$ cat src/rtl/screen_pkg.sv
// rtl/screen_pkg.sv - shared geometry, op encoding and FSM states for the screen fill engine
package screen_pkg;

  localparam int WORDS_PER_ROW = 32;
  localparam int ROWS          = 256;
  localparam int ADDR_W        = 13;

  localparam logic [1:0] OP_CLEAR  = 2'd0;
  localparam logic [1:0] OP_FILL   = 2'd1;
  localparam logic [1:0] OP_INVERT = 2'd2;

  typedef enum logic [2:0] {
    ST_IDLE,
    ST_RD,
    ST_RDW,
    ST_WR,
    ST_DONE
  } state_t;

endpackage

$ cat src/rtl/screen_rect_walker.sv
// rtl/screen_rect_walker.sv - clips the rectangle at start and walks its word addresses row by row
module screen_rect_walker
  import screen_pkg::*;
(
  input  logic              clk,
  input  logic              reset,
  input  logic              load,
  input  logic              advance,
  input  logic [4:0]        x0,
  input  logic [7:0]        y0,
  input  logic [5:0]        width,
  input  logic [8:0]        height,
  output logic              empty,
  output logic              last,
  output logic [ADDR_W-1:0] address,
  output logic              row_odd
);

  logic [5:0] room_w;
  logic [8:0] room_h;
  logic [5:0] eff_w;
  logic [8:0] eff_h;

  logic [4:0] x_base;
  logic [5:0] col;
  logic [5:0] span;
  logic [7:0] row;
  logic [8:0] rows_left;
  logic [4:0] col_abs;
  logic       row_end;

  // Clipping only ever shrinks the rectangle, so the column never wraps past 31.
  always_comb begin
    room_w = 6'(WORDS_PER_ROW) - {1'b0, x0};
    room_h = 9'(ROWS) - {1'b0, y0};
    eff_w  = (width < room_w) ? width : room_w;
    eff_h  = (height < room_h) ? height : room_h;
  end

  assign empty   = (eff_w == 6'd0) || (eff_h == 9'd0);
  assign row_end = (col == span - 6'd1);
  assign last    = row_end && (rows_left == 9'd1);
  assign col_abs = x_base + col[4:0];
  assign address = {row, col_abs};
  assign row_odd = row[0];

  // Counters park on the last word so an idle engine keeps presenting its final address.
  always_ff @(posedge clk or posedge reset) begin
    if (reset) begin
      x_base    <= 5'd0;
      col       <= 6'd0;
      span      <= 6'd0;
      row       <= 8'd0;
      rows_left <= 9'd0;
    end else if (load) begin
      x_base    <= x0;
      col       <= 6'd0;
      span      <= eff_w;
      row       <= y0;
      rows_left <= eff_h;
    end else if (advance && !last) begin
      if (row_end) begin
        col       <= 6'd0;
        row       <= row + 8'd1;
        rows_left <= rows_left - 9'd1;
      end else begin
        col <= col + 6'd1;
      end
    end
  end

endmodule

$ cat src/rtl/screen_fill_engine.sv
// rtl/screen_fill_engine.sv - rectangle clear/fill/invert engine sharing the Screen port with the CPU
// Optional: define SCREEN_FILL_DITHER_EN to invert the FILL pattern on odd rows.
module screen_fill_engine
  import screen_pkg::*;
(
  input  logic              clk,
  input  logic              reset,
  input  logic              cpu_req,
  input  logic              cpu_load,
  input  logic [ADDR_W-1:0] cpu_address,
  input  logic [15:0]       cpu_in,
  input  logic              start,
  input  logic [1:0]        op,
  input  logic [4:0]        x0,
  input  logic [7:0]        y0,
  input  logic [5:0]        width,
  input  logic [8:0]        height,
  input  logic [15:0]       pattern,
  input  logic [15:0]       scr_out,
  output logic [ADDR_W-1:0] scr_address,
  output logic [15:0]       scr_in,
  output logic              scr_load,
  output logic              busy,
  output logic              done
);

`ifdef SCREEN_FILL_DITHER_EN
  localparam logic DITHER_ON = 1'b1;
`else
  localparam logic DITHER_ON = 1'b0;
`endif

  state_t state, state_next;

  logic [1:0]        op_r;
  logic [15:0]       pattern_r;
  logic [15:0]       data_r;
  logic              grant;
  logic              accept;
  logic              capture;
  logic              eng_load;
  logic [15:0]       eng_data;
  logic              walk_adv;
  logic              walk_empty;
  logic              walk_last;
  logic              walk_row_odd;
  logic [ADDR_W-1:0] walk_address;

  assign grant  = !cpu_req;
  assign accept = (state == ST_IDLE) && start;

  screen_rect_walker u_walker (
    .clk     (clk),
    .reset   (reset),
    .load    (accept),
    .advance (walk_adv),
    .x0      (x0),
    .y0      (y0),
    .width   (width),
    .height  (height),
    .empty   (walk_empty),
    .last    (walk_last),
    .address (walk_address),
    .row_odd (walk_row_odd)
  );

  always_ff @(posedge clk or posedge reset) begin
    if (reset) begin
      state <= ST_IDLE;
    end else begin
      state <= state_next;
    end
  end

  always_comb begin
    state_next = state;
    eng_load   = 1'b0;
    walk_adv   = 1'b0;
    capture    = 1'b0;
    case (state)
      ST_IDLE: begin
        if (start) begin
          if (walk_empty)            state_next = ST_DONE;
          else if (op == OP_INVERT)  state_next = ST_RD;
          else                       state_next = ST_WR;
        end
      end
      ST_RD: begin
        if (grant) state_next = ST_RDW;
      end
      ST_RDW: begin
        // scr_out holds our read now; a CPU access this cycle would replace it next cycle.
        capture    = 1'b1;
        state_next = ST_WR;
      end
      ST_WR: begin
        eng_load = 1'b1;
        if (grant) begin
          walk_adv = 1'b1;
          if (walk_last)              state_next = ST_DONE;
          else if (op_r == OP_INVERT) state_next = ST_RD;
          else                        state_next = ST_WR;
        end
      end
      ST_DONE: state_next = ST_IDLE;
      default: state_next = ST_IDLE;
    endcase
  end

  // Reserved op 3 is folded into CLEAR when the command is latched.
  always_ff @(posedge clk or posedge reset) begin
    if (reset) begin
      op_r      <= OP_CLEAR;
      pattern_r <= 16'h0000;
      data_r    <= 16'h0000;
    end else begin
      if (accept) begin
        op_r      <= ((op == OP_FILL) || (op == OP_INVERT)) ? op : OP_CLEAR;
        pattern_r <= pattern;
      end
      if (capture) data_r <= scr_out;
    end
  end

  always_comb begin
    case (op_r)
      OP_FILL:   eng_data = pattern_r ^ {16{walk_row_odd & DITHER_ON}};
      OP_INVERT: eng_data = ~data_r;
      default:   eng_data = 16'h0000;
    endcase
  end

  assign scr_address = cpu_req ? cpu_address : walk_address;
  assign scr_in      = cpu_req ? cpu_in : eng_data;
  assign scr_load    = cpu_req ? cpu_load : eng_load;

  assign busy = (state == ST_RD) || (state == ST_RDW) || (state == ST_WR);
  assign done = (state == ST_DONE);

endmodule

$ cat config.mk
export PLATFORM = ihp-sg13g2
export DESIGN_NAME = screen_fill_engine
export DESIGN_NICKNAME = d
export VERILOG_FILES = /design/src/rtl/screen_pkg.sv /design/src/rtl/screen_rect_walker.sv /design/src/rtl/screen_fill_engine.sv
export SDC_FILE = /design/constraint.sdc
export NUM_CORES = 1
export LEC_CHECK = 0
export BUFFER_PORTS_ARGS = -buffer_cell sg13g2_buf_4
export CAP_MARGIN = 0
export CORE_ASPECT_RATIO = 0.75
export CORE_MARGIN = 35
export CORE_UTILIZATION = 45
export DETAILED_ROUTE_END_ITERATION = 10
export MAX_ROUTING_LAYER = Metal4
export PLACE_DENSITY_LB_ADDON = 0.05
export SLEW_MARGIN = 20
export SYNTH_ARGS = -nofsm -noshare
export SYNTH_HDL_FRONTEND = slang
export SYNTH_SLANG_ARGS = --single-unit
$ cat constraint.sdc
create_clock -name clk -period 1.6 [get_ports clk]
set_input_delay 0.08 -clock clk [delete_from_list [all_inputs] [get_ports clk]]
set_output_delay 0.08 -clock clk [all_outputs]
set_load 0.02 [all_outputs]
==> results.md, run 1 <==
Layout:
- The number of fill cells in the layout is 898.
- The count of inserted antenna diode cells is 0.
- The final layout contains 920 nets.
- The synthesis-to-finish area growth is 43.0%.
- The count of non-filler cells in the finished layout is approximately 830.
- The ratio of cells with drive above 1 in the final layout is 22.1%.

Placed design:
- The estimated wirelength of the detail-placed design is between 15000 and 20000 µm.
- The pre-CTS setup slack is -83.6 ps.
- The number of placed instances with taps included is between 700 and 800.
- At the end of routability-driven placement, the weighted congestion stood at about 0.69.
- The number of buffers inserted by port buffering is 127.

Route:
- Summed over all nets, wire length on Metal3 after detailed routing comes to about 10000 µm.
- Once detail routing completed, the nets flagged for antenna violations numbered 0.
- The average wire per cell in the routed design is between 20 and 30 µm.
- The routed length on Metal4 is 443 µm.
- The first-pass iteration count of the detailed router is 4.
- The number of remaining DRC errors is 0.
- The number of design-rule violations left by the first detailed-router iteration is 197.
- For this block, the via count after detailed routing is 4912.
- The wire length the detailed router placed on Metal2 is between 10000 and 15000 µm.
- After detailed routing, the number of vias per cell comes to 5.91.
- Summed over all layers, the routed wires come to between 20000 and 25000 µm.

Min path:
- The min-delay analysis places its worst path in the category primary input to flop.
- The worst hold path passes through 3 cells.

Timing:
- The number of pins with negative max-slew slack in the final report is 0.
- Measured against its own limit, the worst slew margin works out to between 80 and 90%.
- The fraction of the cycle the final worst path needs is 100%.
- After layout, the minimum clock period comes to 1600 ps.
- Setup repair after global routing could not meet its margin everywhere.
- The transition time at the pin with the least slew margin is 377 ps.
- The final hold violation count came to 0.
- Setup violations remaining at the end of the flow were counted as 2.
- The slack of the critical path is -3.26 ps.
- The max-fanout violation count is 1.
- Between clock sinks in the finished design, the worst skew comes to about 4.6 ps.
- Timing would allow up to 624 MHz.

Setup path:
- The setup slack of the worst register-to-register path is -3 ps.
- The capture point of the worst path is u_walker.row[3].
- Data on the critical path is required at its endpoint by between 1500 and 2000 ps.
- The critical path starts at u_walker.span[2].
- The data arrival time of the worst path is 1770 ps.
- The endpoint of the most critical register-to-register path is u_walker.row[3].
- The launching element type of the critical path is a flop.
- The peak fanout along the critical path is 7.
- STA classifies the critical path endpoint as a flop.
- Measured in cells, the most critical reg-to-reg path has a length of 9.
- The startpoint of the worst-slack reg-to-reg timing path is u_walker.span[2].
- The critical path class is flop to flop.

Synthesis:
- The top cell type by area accounts for around 40% of the synthesized area.
- Yosys attributes the largest share of cell area to sg13g2_dfrbpq_1 (40%), sg13g2_mux2_1 (7.9%), sg13g2_o21ai_1 (7.8%).
- For this run, the number of Yosys warnings is 1.
- The synthesized-area fraction occupied by ao, oa, aoi and oai cells is 15.4%.
- The most instantiated flip-flop cell in the synthesis netlist is sg13g2_dfrbpq_1.
- The distinct cell type count of the synthesized netlist is 36.
- The synthesized instance count is approximately 590.
- The synthesized netlist occupies a cell area of 8740 µm².
- The share of synthesized area spent on multiplexers is about 8%.
- The register bit total from synthesis is 71.
- Each instance of the synthesized netlist takes up on average 14.9 µm².
- The cell type with the highest aggregate area in the netlist is sg13g2_dfrbpq_1.
- After synthesis, the largest family of logic cells by area is simple AND/OR/NAND/NOR gates.
- Of the total synthesized cell area, the portion taken by AND, OR, NAND and NOR gates is between 20% and 30%.
- Synthesis produced a netlist with a net count of a little under 700.
- Summing the areas of all xor and xnor instances in the mapped netlist gives between 5 and 6% of the synthesized area.
- Sequential cells were found to cover between 30% and 40% of the synthesized design area.

Die:
- In this run the count of I/O pins placed on the die edge is 128.
- The initial cell density of the core is 46.4%.
- The die extent in x is approximately 230 µm.
- The die covers roughly 44000 µm².
- The flow inserted 0 tap cells.
- After floorplanning, the core was divided into 31 placement rows.
- From bottom edge to top edge, the die measures 191 µm.
- The core region area is approximately 19000 µm².

Clock tree:
- The clock tree from TritonCTS is built.
- Clock-pin slew was measured on the worst setup and hold paths at ~30 ps.
- The total CTS buffers is 17.
- The total clock sinks is 71.
- The later pin in the worst-skew pair is clocked with a latency of slightly below 300 ps.
- No sink is reached through more buffers than the 2 on the longest clock path.
- The CTS root buffer is sg13g2_buf_8.
- The level count of the clock H-tree is 4.

Power and ir drop:
- The worst IR drop on VDD is 6350 µV.
- In this run the power density over the cells is around 580 nW/µm².
- Summing internal, switching and leakage power gives between 7 and 8 mW.
- The leakage dissipation is 510 nW.

Global route:
- The number of antenna violations at the first check in global routing came to 0.
- The sum of overflow across all layers after global routing is 0.
- Global routing used under 10% of the available tracks.
- The first global-routing pass estimated 34900 µm of wire.
- The number of global-route vias before repair is approximately 5k.
- Entering global routing, the biggest net connects 17 pins.

Run status:
- The run finished, with violations left.
- The final reports fail on fanout limit, setup timing.

Job:
- The total of max-cap violations is 0.
[power by group]
group | internal, mW | switching (mW)
registers | 3.13 | 0.234
logic | 0.938 | 0.863
clock network | 1.51 | 0.616
total | 5.57 | 1.71
[critical path, stage by stage, from the launching register on]
cell	delay, ps
sg13g2_dfrbpq_2	190
sg13g2_nor4_2	190
sg13g2_xnor2_1	130
sg13g2_a221oi_1	160
sg13g2_nor4_2	250
sg13g2_buf_8	140
sg13g2_buf_1	70
sg13g2_nand4_1	130
sg13g2_xor2_1	130
sg13g2_o21ai_1	80
[cell type report]
cell class	instances	area, µm²	share of cell area [%]
clock inverter	9	49.0	0.392
clock buffer	17	749	6.00
inverter	27	149	1.19
sequential	71	3490	27.9
timing repair buffer	270	3400	27.2
multi-input combinational	437	4660	37.3
[cell usage after synthesis (all sizes together), types with 16 or more instances]
library cell,number
a22oi,23
mux2,39
nor3,23
nand3,16
xnor2,19
nand2,71
dfrbpq,71
nor2,33
buf,51
inv,27
o21ai,75
a21oi,21
[cells in the final DEF, fill, tap and decap left out, types with 8 or more instances in the layout]
| master | n |
|---|---|
| sg13g2_and2_1 | 11 |
| sg13g2_nand4_1 | 13 |
| sg13g2_dlygate4sd3_1 | 46 |
| sg13g2_a221oi_1 | 9 |
| sg13g2_nand2_1 | 70 |
| sg13g2_nand3_1 | 16 |
| sg13g2_nor3_1 | 19 |
| sg13g2_nand3b_1 | 8 |
| sg13g2_buf_16 | 16 |
| sg13g2_nor2_1 | 33 |
| sg13g2_nand2b_1 | 11 |
| sg13g2_inv_1 | 35 |
| sg13g2_xnor2_1 | 19 |
| sg13g2_buf_4 | 129 |
| sg13g2_nor2b_1 | 14 |
| sg13g2_buf_1 | 81 |
| sg13g2_a22oi_1 | 23 |
| sg13g2_xor2_1 | 14 |
| sg13g2_a21oi_1 | 20 |
| sg13g2_o21ai_1 | 75 |
| sg13g2_mux2_1 | 38 |
| sg13g2_dfrbpq_1 | 65 |
| sg13g2_buf_2 | 10 |
[through the flow]
step	area, µm²	hold WS (ps)	setup TNS (ps)	utilization [%]
after floorplan	8740	176	0	-
after global placement	10600	242	0	56.5
after detailed placement	10600	246	-153	56.5
after CTS	12300	7.94	0	65.2
after global routing	12500	13.9	-1460	66.3
final	12500	24.0	-5.53	66.3
[kinds of logic (layout without fill, tap and decap cells)]
| logic type | Yosys count | count (layout) |
|---|---|---|
| buffers and inverters | 78 | 323 |
| XOR/XNOR | 33 | 33 |
| AND/OR/NAND/NOR | 230 | 230 |
| multiplexers | 39 | 39 |
| AO/OA/AOI/OAI | 135 | 135 |
| flip-flops | 71 | 71 |
[state kept, by name, summed over array words and instances, names as in the netlist]
name and flops:
data_r 16, op_r 2, pattern_r 16, state 3
u_walker.col 6, u_walker.row 8, u_walker.rows_left 9, u_walker.span 6
u_walker.x_base 5
[worst min-delay path by stage]
stage | end | start | slack (ps)
after floorplan | data_r[0] | scr_out[0] | 180
after global placement | data_r[15] | scr_out[15] | 240
after detailed placement | data_r[12] | scr_out[12] | 250
after CTS | u_walker.rows_left[1] | height[1] | 8
after global routing | u_walker.rows_left[1] | height[1] | 10
final | u_walker.rows_left[2] | height[2] | 20
[repair_timing]
item / CTS / global route
hold buffers: 46 / 0
resized for setup: 5 / 15
pin swaps: 8 / 16
setup endpoints to repair: 11 / 25
hold endpoints to repair: 45 / 0
setup buffers: 9 / 20
[layer usage]
metal   vias to the layer above  track usage (%)  share of wire, %
Metal1                     2573                -                 -
Metal2                     2247             16.7                54
Metal3                       92             10.9                44
Metal4                        0           0.0586               1.9
Metal5                        -                -                 0
Note: power is estimated with default switching activity, not from simulation.
==> run 2, diff against run 1 <==
- CTS_BUF_LIST: unset -> sg13g2_buf_16
==> run 2 against run 1 <==
- the run ends with fanout limit unresolved
- register-to-register slack hardly changed
- global-route usage is 0.20 points lower
- combinational power decreased by 7%
- clock skew up 0.57 ps
- non-clock buffer count fell by 54
- wire length is 2.4% lower
- critical path depth unchanged
- clock power barely moved
- first-iteration DRC count rose by 4.1%
- critical endpoint unchanged
==> results.md, run 2 (same netlist as run 1, synthesis figures left out) <==
Run status:
- The flow ran to the end, but the final reports show violations.
- The checks that failed: fanout limit.

Setup path:
- STA classifies the critical path startpoint as a flop.
- By startpoint and endpoint, the worst setup path is classified as flop to flop.
- The capture point of the worst path is u_walker.row[3].
- The most frequent cell on the critical path is sg13g2_nor4_2.
- The data arrival time of the worst path is 1680 ps (-90 ps).
- Traced cell by cell, the critical path runs through nor4_2 > xnor2_1 > a221oi_1 > nor4_2 > buf_8 > buf_1 > nand4_1 > xor2_1 > o21ai_1.
- The source of the critical timing path is u_walker.span[1].
- The cell depth of the worst flop-to-flop path is 9 (unchanged).
- In this run the critical register-to-register path is launched from u_walker.span[1].
- The required arrival time at the worst endpoint was 1680 ps (-80 ps).
- The peak fanout along the critical path is 6 (-1).
- The setup slack of the worst register-to-register path is 3 ps (about the same).
- The endpoint kind of the worst setup timing path is a flop.
- The endpoint of the most critical register-to-register path is u_walker.row[3].
- The largest stage delay on the critical path is 240 ps (about the same).
- The worst-path cell with the longest stage delay is sg13g2_nor4_2.

Timing:
- The final count of negative-setup-slack endpoints is 0 (-2).
- Setup repair after global routing could not meet its margin everywhere.
- The transition time at the pin with the least slew margin is 383 ps (+5.81 ps).
- The max-fanout violation count is 1 (unchanged).
- The final hold violation count was 0 (unchanged).
- The final setup skew is 5.16 ps (+0.568 ps).
- The final sum of negative setup slack is 0 ps (+5.53 ps).
- The slack of the critical path was 2.87 ps (+6.13 ps).
- The peak clock frequency supported by timing is 626 MHz (+0.38%).
- The worst hold-check slack is 27.4 ps (+3.43 ps).
- The worst slew margin relative to its limit was 84.7% (-0.23 points).
- The fraction of the cycle the final worst path needs is 99.8% (-0.38 points).
- The clock period minus worst slack is 1600 ps (-6.13 ps).
- The number of pins with negative max-slew slack in the final report is 0 (unchanged).

Route:
- The average via count per standard cell was 6.06 (+2.4%).
- The routed length on Metal3 came to 10100 µm (-0.59%).
- The number of remaining DRC errors is 0 (unchanged).
- The routed length on Metal4 was 372 µm (-16%).
- The average wire per cell in the routed design came to 28.8 µm (+4.3%).
- The wire length the detailed router placed on Metal2 was 11900 µm (-3.4%).
- The final wirelength is 22300 µm (-2.4%).
- The via count is 4705 (-4.2%).
- The number of nets with antenna violations after detailed routing came to 0 (unchanged).
- The first-pass iteration count of the detailed router is 4 (unchanged).
- The number of design-rule violations left by the first detailed-router iteration was 205 (+4.1%).

Layout:
- The ratio of cells with drive above 1 in the final layout came to 22.9% (+0.77 points).
- In the final layout, the registers with the most flip-flops are data_r: 16 flops, pattern_r: 16 flops, u_walker.rows_left: 9 flops.
- The library cell used most frequently in the layout, excluding fill and tap cells, is sg13g2_buf_4.
- In the layout the commonest cells are sg13g2_buf_4 (129), sg13g2_o21ai_1 (75), sg13g2_buf_1 (75), sg13g2_nand2_1 (70), sg13g2_dfrbpq_1 (66).
- The count of non-filler cells in the finished layout is 777 (-6.5%).
- The count of inserted antenna diode cells was 0 (unchanged).
- The utilization after layout is 61.9% (-4.4 points).
- The synthesis-to-finish area growth is 33.5%.
- The total number of nets in the final design is 866 (-5.9%).
- The final instance area is 11700 µm² (-6.7%).

Global route:
- The sum of overflow across all layers after global routing is 0 (unchanged).
- The global-route wire length before repair is 33900 µm (-2.7%).
- The number of global-route vias before repair was 4915 (-3.7%).
- The maximum number of pins on one net before global-route repair is 17 (unchanged).
- The global routing usage summed across all routing layers came to 9.16% (-0.20 points).
- The number of antenna violations at the first check in global routing is 0 (unchanged).

Placed design:
- The number of buffers inserted by port buffering was 127 (unchanged).
- The estimated wirelength of the detail-placed design is 18400 µm (unchanged).
- The cell area reported after detailed placement was 10600 µm² (unchanged).
- The pre-CTS setup slack is -83.6 ps (unchanged).
- The routability congestion estimate from global placement came to 0.686 (unchanged).
- The number of placed instances with taps included is 732 (unchanged).

Power and ir drop:
- The worst IR drop on VDD is 6590 µV (+3.8%).
- The power consumption is 7.21 mW (-1.0%).
- The cell area power density is 618 nW/µm² (+6.0%).
- The leakage dissipation is 541 nW (+6.2%).

Clock tree:
- The total clock sinks is 71 (unchanged).
- The clock tree from TritonCTS is built.
- The clock slew seen by the registers of the worst setup and hold paths is 20 ps (about the same).
- The CTS root buffer is sg13g2_buf_16.
- The clock latency at the later pin of the worst-skew pair came to 210 ps (-80 ps).
- The level count of the clock H-tree is 4 (unchanged).
- The total CTS buffers is 17 (unchanged).
- The number of buffers on the longest clock path was 2 (unchanged).
- The count of hold buffers inserted by post-cts repair was 0 (-100%).

Die:
- The number of cell rows is 31 (unchanged).
- The area of the die is 44000 µm² (unchanged).
- The number of well taps is 0 (unchanged).
- The vertical die dimension is 191 µm (unchanged).
- The number of ports placed on the die boundary is 128 (unchanged).
- The core region area is 18800 µm² (unchanged).
- The die extent in x is 231 µm (unchanged).
- The initial cell density of the core came to 46.4% (unchanged).

Min path:
- In this run the worst hold path is classified as primary input to flop.

Job:
- The total of max-cap violations is 0 (unchanged).
[run 2: how the worst min path moves through the flow]
stage	slack, ps	end	startpoint	cells after the start
detailed placement	250	data_r[12]	scr_out[12]	3
floorplan	180	data_r[0]	scr_out[0]	2
finish	30	data_r[15]	scr_out[15]	3
global placement	240	data_r[15]	scr_out[15]	3
global route	20	data_r[6]	scr_out[6]	3
CTS	5	data_r[15]	scr_out[15]	3
[run 2: area by class of cell]
type | count | area, µm²
Clock inverter | 9 | 49.0
Clock buffer | 17 | 771
Timing Repair Buffer | 216 | 2570
Multi-Input combinational cell | 437 | 4640
Inverter | 27 | 149
Sequential cell | 71 | 3490
Fill cell | 969 | 7180
[run 2: timing repair]
action                                  in CTS  in global routing
setup buffers                                7                 13
endpoints found under the setup margin      11                 24
pin swaps                                    4                 14
gates resized for setup                      2                 12
[run 2: worst max-delay path: cells and delay by family, from the launching register on]
kind            cells  cell delay (ps)
flops               1              190
xor+xnor            2              270
compound gates      2              230
buf+inv             2              200
simple gates        3              570
[run 2: layer usage]
metal / up-vias / part of all wire [%] / global-route usage [%]
Metal1: 2466 / - / -
Metal2: 2170 / 53 / 16.3
Metal3: 69 / 45 / 10.7
Metal4: 0 / 1.7 / 0
Metal5: - / 0 / -
[run 2: power by group]
part / internal [mW] / switching [mW]
Combinational: 0.849 / 0.829
Sequential: 3.13 / 0.241
Clock: 1.55 / 0.618
Total: 5.52 / 1.69
==> run 3, diff against run 2 <==
- RECOVER_POWER: unset -> 100
==> run 3 against run 2 <==
- the flow still finishes with violations (fanout limit)
- hold slack improved by 0.97 ps
- non-clock buffer count unchanged
- clock power about the same
- flip-flop and latch count unchanged
- sequential share of layout area increased by 0.66 points
- utilization decreased by 1.3 points
- clock-buffer cell count unchanged
- first-iteration DRC count decreased by 5.9%
- wire length about the same
==> results.md, run 3 (same netlist as run 1, synthesis figures left out) <==
Run status:
- The flow ran to the end, but the final reports show violations.
- The final reports fail on fanout limit.

Power and ir drop:
- The net switching power is 1.68 mW (-0.65%).
- The combinational cell fraction of total power was 22.5% (-0.8 points).
- The internal power is 5.45 mW (-1.3%).
- The clock group share of total power is 30.3% (+0.3 points).
- The sequential fraction of design power is 47.2% (+0.5 points).
- The power consumption is 7.13 mW (-1.1%).
- The switching power as a share of total power was 23.5% (+0.11 points).
- The worst IR drop on VDD came to 6580 µV (-0.19%).
- The leakage dissipation came to 547 nW (+1.1%).
- The cell area power density is 625 nW/µm² (+1.1%).

Setup path:
- The peak fanout along the critical path is 4 (-2).
- The cell depth of the worst flop-to-flop path is 8 (-1).
- The worst setup path is of the flop to flop kind.
- The required arrival time at the worst endpoint was 1680 ps (about the same).
- The data arrival time of the worst path came to 1670 ps (about the same).
- The most frequent cell on the critical path is sg13g2_o21ai_1.
- The endpoint kind of the worst setup timing path is a flop.
- On the critical path, the stage with the largest delay is an instance of sg13g2_or4_2.
- The largest stage delay on the critical path is 280 ps (+40 ps).
- Traced cell by cell, the critical path runs through nor4_2 > xnor2_1 > a221oi_1 > buf_1 > or4_2 > a21oi_1 > o21ai_1 > o21ai_1.
- The launching element type of the critical path is a flop.

Layout:
- The number of fill cells in the layout was 997 (+2.9%).
- Leaving out fill and tap cells, the most frequent cells in the layout are sg13g2_buf_1 (112), sg13g2_buf_4 (97), sg13g2_o21ai_1 (75), sg13g2_nand2_1 (70), sg13g2_dfrbpq_1 (66).
- The final instance area came to 11400 µm² (-2.1%).
- The count of non-filler cells in the finished layout came to 777 (unchanged).
- The ratio of cells with drive above 1 in the final layout came to 18.0% (-4.9 points).
- The library cell used most frequently in the layout, excluding fill and tap cells, is sg13g2_buf_1.
- The count of inserted antenna diode cells was 0 (unchanged).
- The total number of nets in the final design was 866 (unchanged).
- The largest registers in the layout are data_r: 16 flops, pattern_r: 16 flops, u_walker.rows_left: 9 flops.
- From synthesis to final layout, the design area changed by 30.7%.

Timing:
- The number of pins with negative max-slew slack in the final report is 0 (unchanged).
- The transition time at the pin with the least slew margin came to 376 ps (-6.66 ps).
- Setup repair after global routing could not meet its margin everywhere.
- The fraction of the cycle the final worst path needs is 99.2% (-0.61 points).
- The worst slew margin relative to its limit is 85.0% (+0.27 points).
- The clock period minus worst slack was 1590 ps (-9.83 ps).
- The final count of negative-setup-slack endpoints was 0 (unchanged).
- The final setup skew is 5.06 ps (-0.0969 ps).
- The final hold violation count is 0 (unchanged).
- The peak clock frequency supported by timing is 630 MHz (+0.62%).
- The final sum of negative setup slack is 0 ps (unchanged).
- The max-fanout violation count is 1 (unchanged).

Placed design:
- The number of buffers inserted by port buffering is 127 (unchanged).
- The routability congestion estimate from global placement is 0.686 (unchanged).
- The number of placed instances with taps included is 732 (unchanged).
- The cell area reported after detailed placement is 10600 µm² (unchanged).
- The estimated wirelength of the detail-placed design is 18400 µm (unchanged).

Die:
- The core region area came to 18800 µm² (unchanged).
- The die extent in x is 231 µm (unchanged).
- The vertical die dimension is 191 µm (unchanged).
- The number of ports placed on the die boundary is 128 (unchanged).
- The number of cell rows was 31 (unchanged).
- The area of the die came to 44000 µm² (unchanged).
- The initial cell density of the core was 46.4% (unchanged).
- The number of well taps is 0 (unchanged).

Clock tree:
- The level count of the clock H-tree is 4 (unchanged).
- The count of hold buffers inserted by post-cts repair is 0 (unchanged).
- TritonCTS built the clock tree.
- The clock slew seen by the registers of the worst setup and hold paths is 20 ps (about the same).
- The clock latency at the later pin of the worst-skew pair is 210 ps (about the same).
- The total clock sinks is 71 (unchanged).
- The number of buffers on the longest clock path is 2 (unchanged).
- The CTS root buffer is sg13g2_buf_16.
- The total CTS buffers is 17 (unchanged).

Global route:
- The global routing usage summed across all routing layers is 9.16% (unchanged).
- The sum of overflow across all layers after global routing was 0 (unchanged).
- The number of global-route vias before repair was 4915 (unchanged).
- The maximum number of pins on one net before global-route repair is 17 (unchanged).
- The number of antenna violations at the first check in global routing is 0 (unchanged).
- The global-route wire length before repair is 33900 µm (unchanged).

Route:
- The average wire per cell in the routed design is 28.8 µm (about the same).
- The average via count per standard cell was 6.09 (+0.55%).
- The via count is 4731 (+0.55%).
- The number of remaining DRC errors is 0 (unchanged).
- The final wirelength is 22300 µm (about the same).
- The number of design-rule violations left by the first detailed-router iteration is 193 (-5.9%).
- The first-pass iteration count of the detailed router is 4 (unchanged).
- The number of nets with antenna violations after detailed routing is 0 (unchanged).

Min path:
- The worst hold path class is primary input to flop.
- The worst hold path depth was 3 (unchanged).

Job:
- The total of max-cap violations came to 0 (unchanged).
run 3: cell types whose count changed in the layout (fill, tap and decap cells not counted), sizes merged:
cell	delta
buf	-1
dlygate4sd2	+1
run 3: critical path: cells and delay by family, from the launching register on:
kind / cells / cell delay [ps]
simple gates: 2 / 480
compound gates: 4 / 540
flops: 1 / 190
xor+xnor: 1 / 140
buf+inv: 1 / 120
run 3: final cells by class:
class                           instances  area, µm²  share of cell area [%]
Multi-Input combinational cell        437       4640                    40.6
Sequential cell                        71       3490                    30.6
Timing Repair Buffer                  216       2320                    20.3
Clock buffer                           17        771                    6.76
Inverter                               27        149                    1.30
Clock inverter                          9       49.0                   0.429
run 3: power by group through the flow:
stage               combinational [mW]  sequential (mW)  clock, mW
finish                            1.60             3.37       2.16
global route                      1.76             3.41       2.26
CTS                               1.63             3.35       2.19
detailed placement                1.59             3.37          0
global placement                  1.55             3.36          0
floorplan                         1.13             3.28          0
run 3: final timing paths:
path	startpoint	to	slack (ps)
hold / removal	scr_out[15]	data_r[15]	30
hold reg to reg	op_r[1]	op_r[1]	300
min in group asynchronous	reset	pattern_r[9]	350
setup / recovery	u_walker.span[1]	u_walker.col[1]	10
max in group asynchronous	reset	u_walker.col[0]	500
setup reg to reg	u_walker.span[1]	u_walker.col[1]	10
run 3: layer usage:
metal	routed length [µm]	up-vias	global-route usage, %
Metal4	454	0	0
Metal2	11800	2175	16.3
Metal3	10000	89	10.7
Metal5	0	-	-
Metal1	-	2467	-
run 3: timing repair:
action                     in CTS  in global routing
pin swaps                       4                 14
setup endpoints to repair      11                 24
gates resized for setup         2                 12
setup buffers                   7                 13
run 3: metrics by stage:
| stage | hold slack [ps] | util [%] | worst slack (ps) |
|---|---|---|---|
| after global routing | 16.6 | 60.6 | -79.7 |
| after CTS | 5.00 | 61.2 | -30.4 |
| final | 28.4 | 60.6 | 12.7 |
| after detailed placement | 246 | 56.5 | -83.6 |
| after floorplan | 176 | - | 74.4 |
| after global placement | 242 | 56.5 | 27.7 |
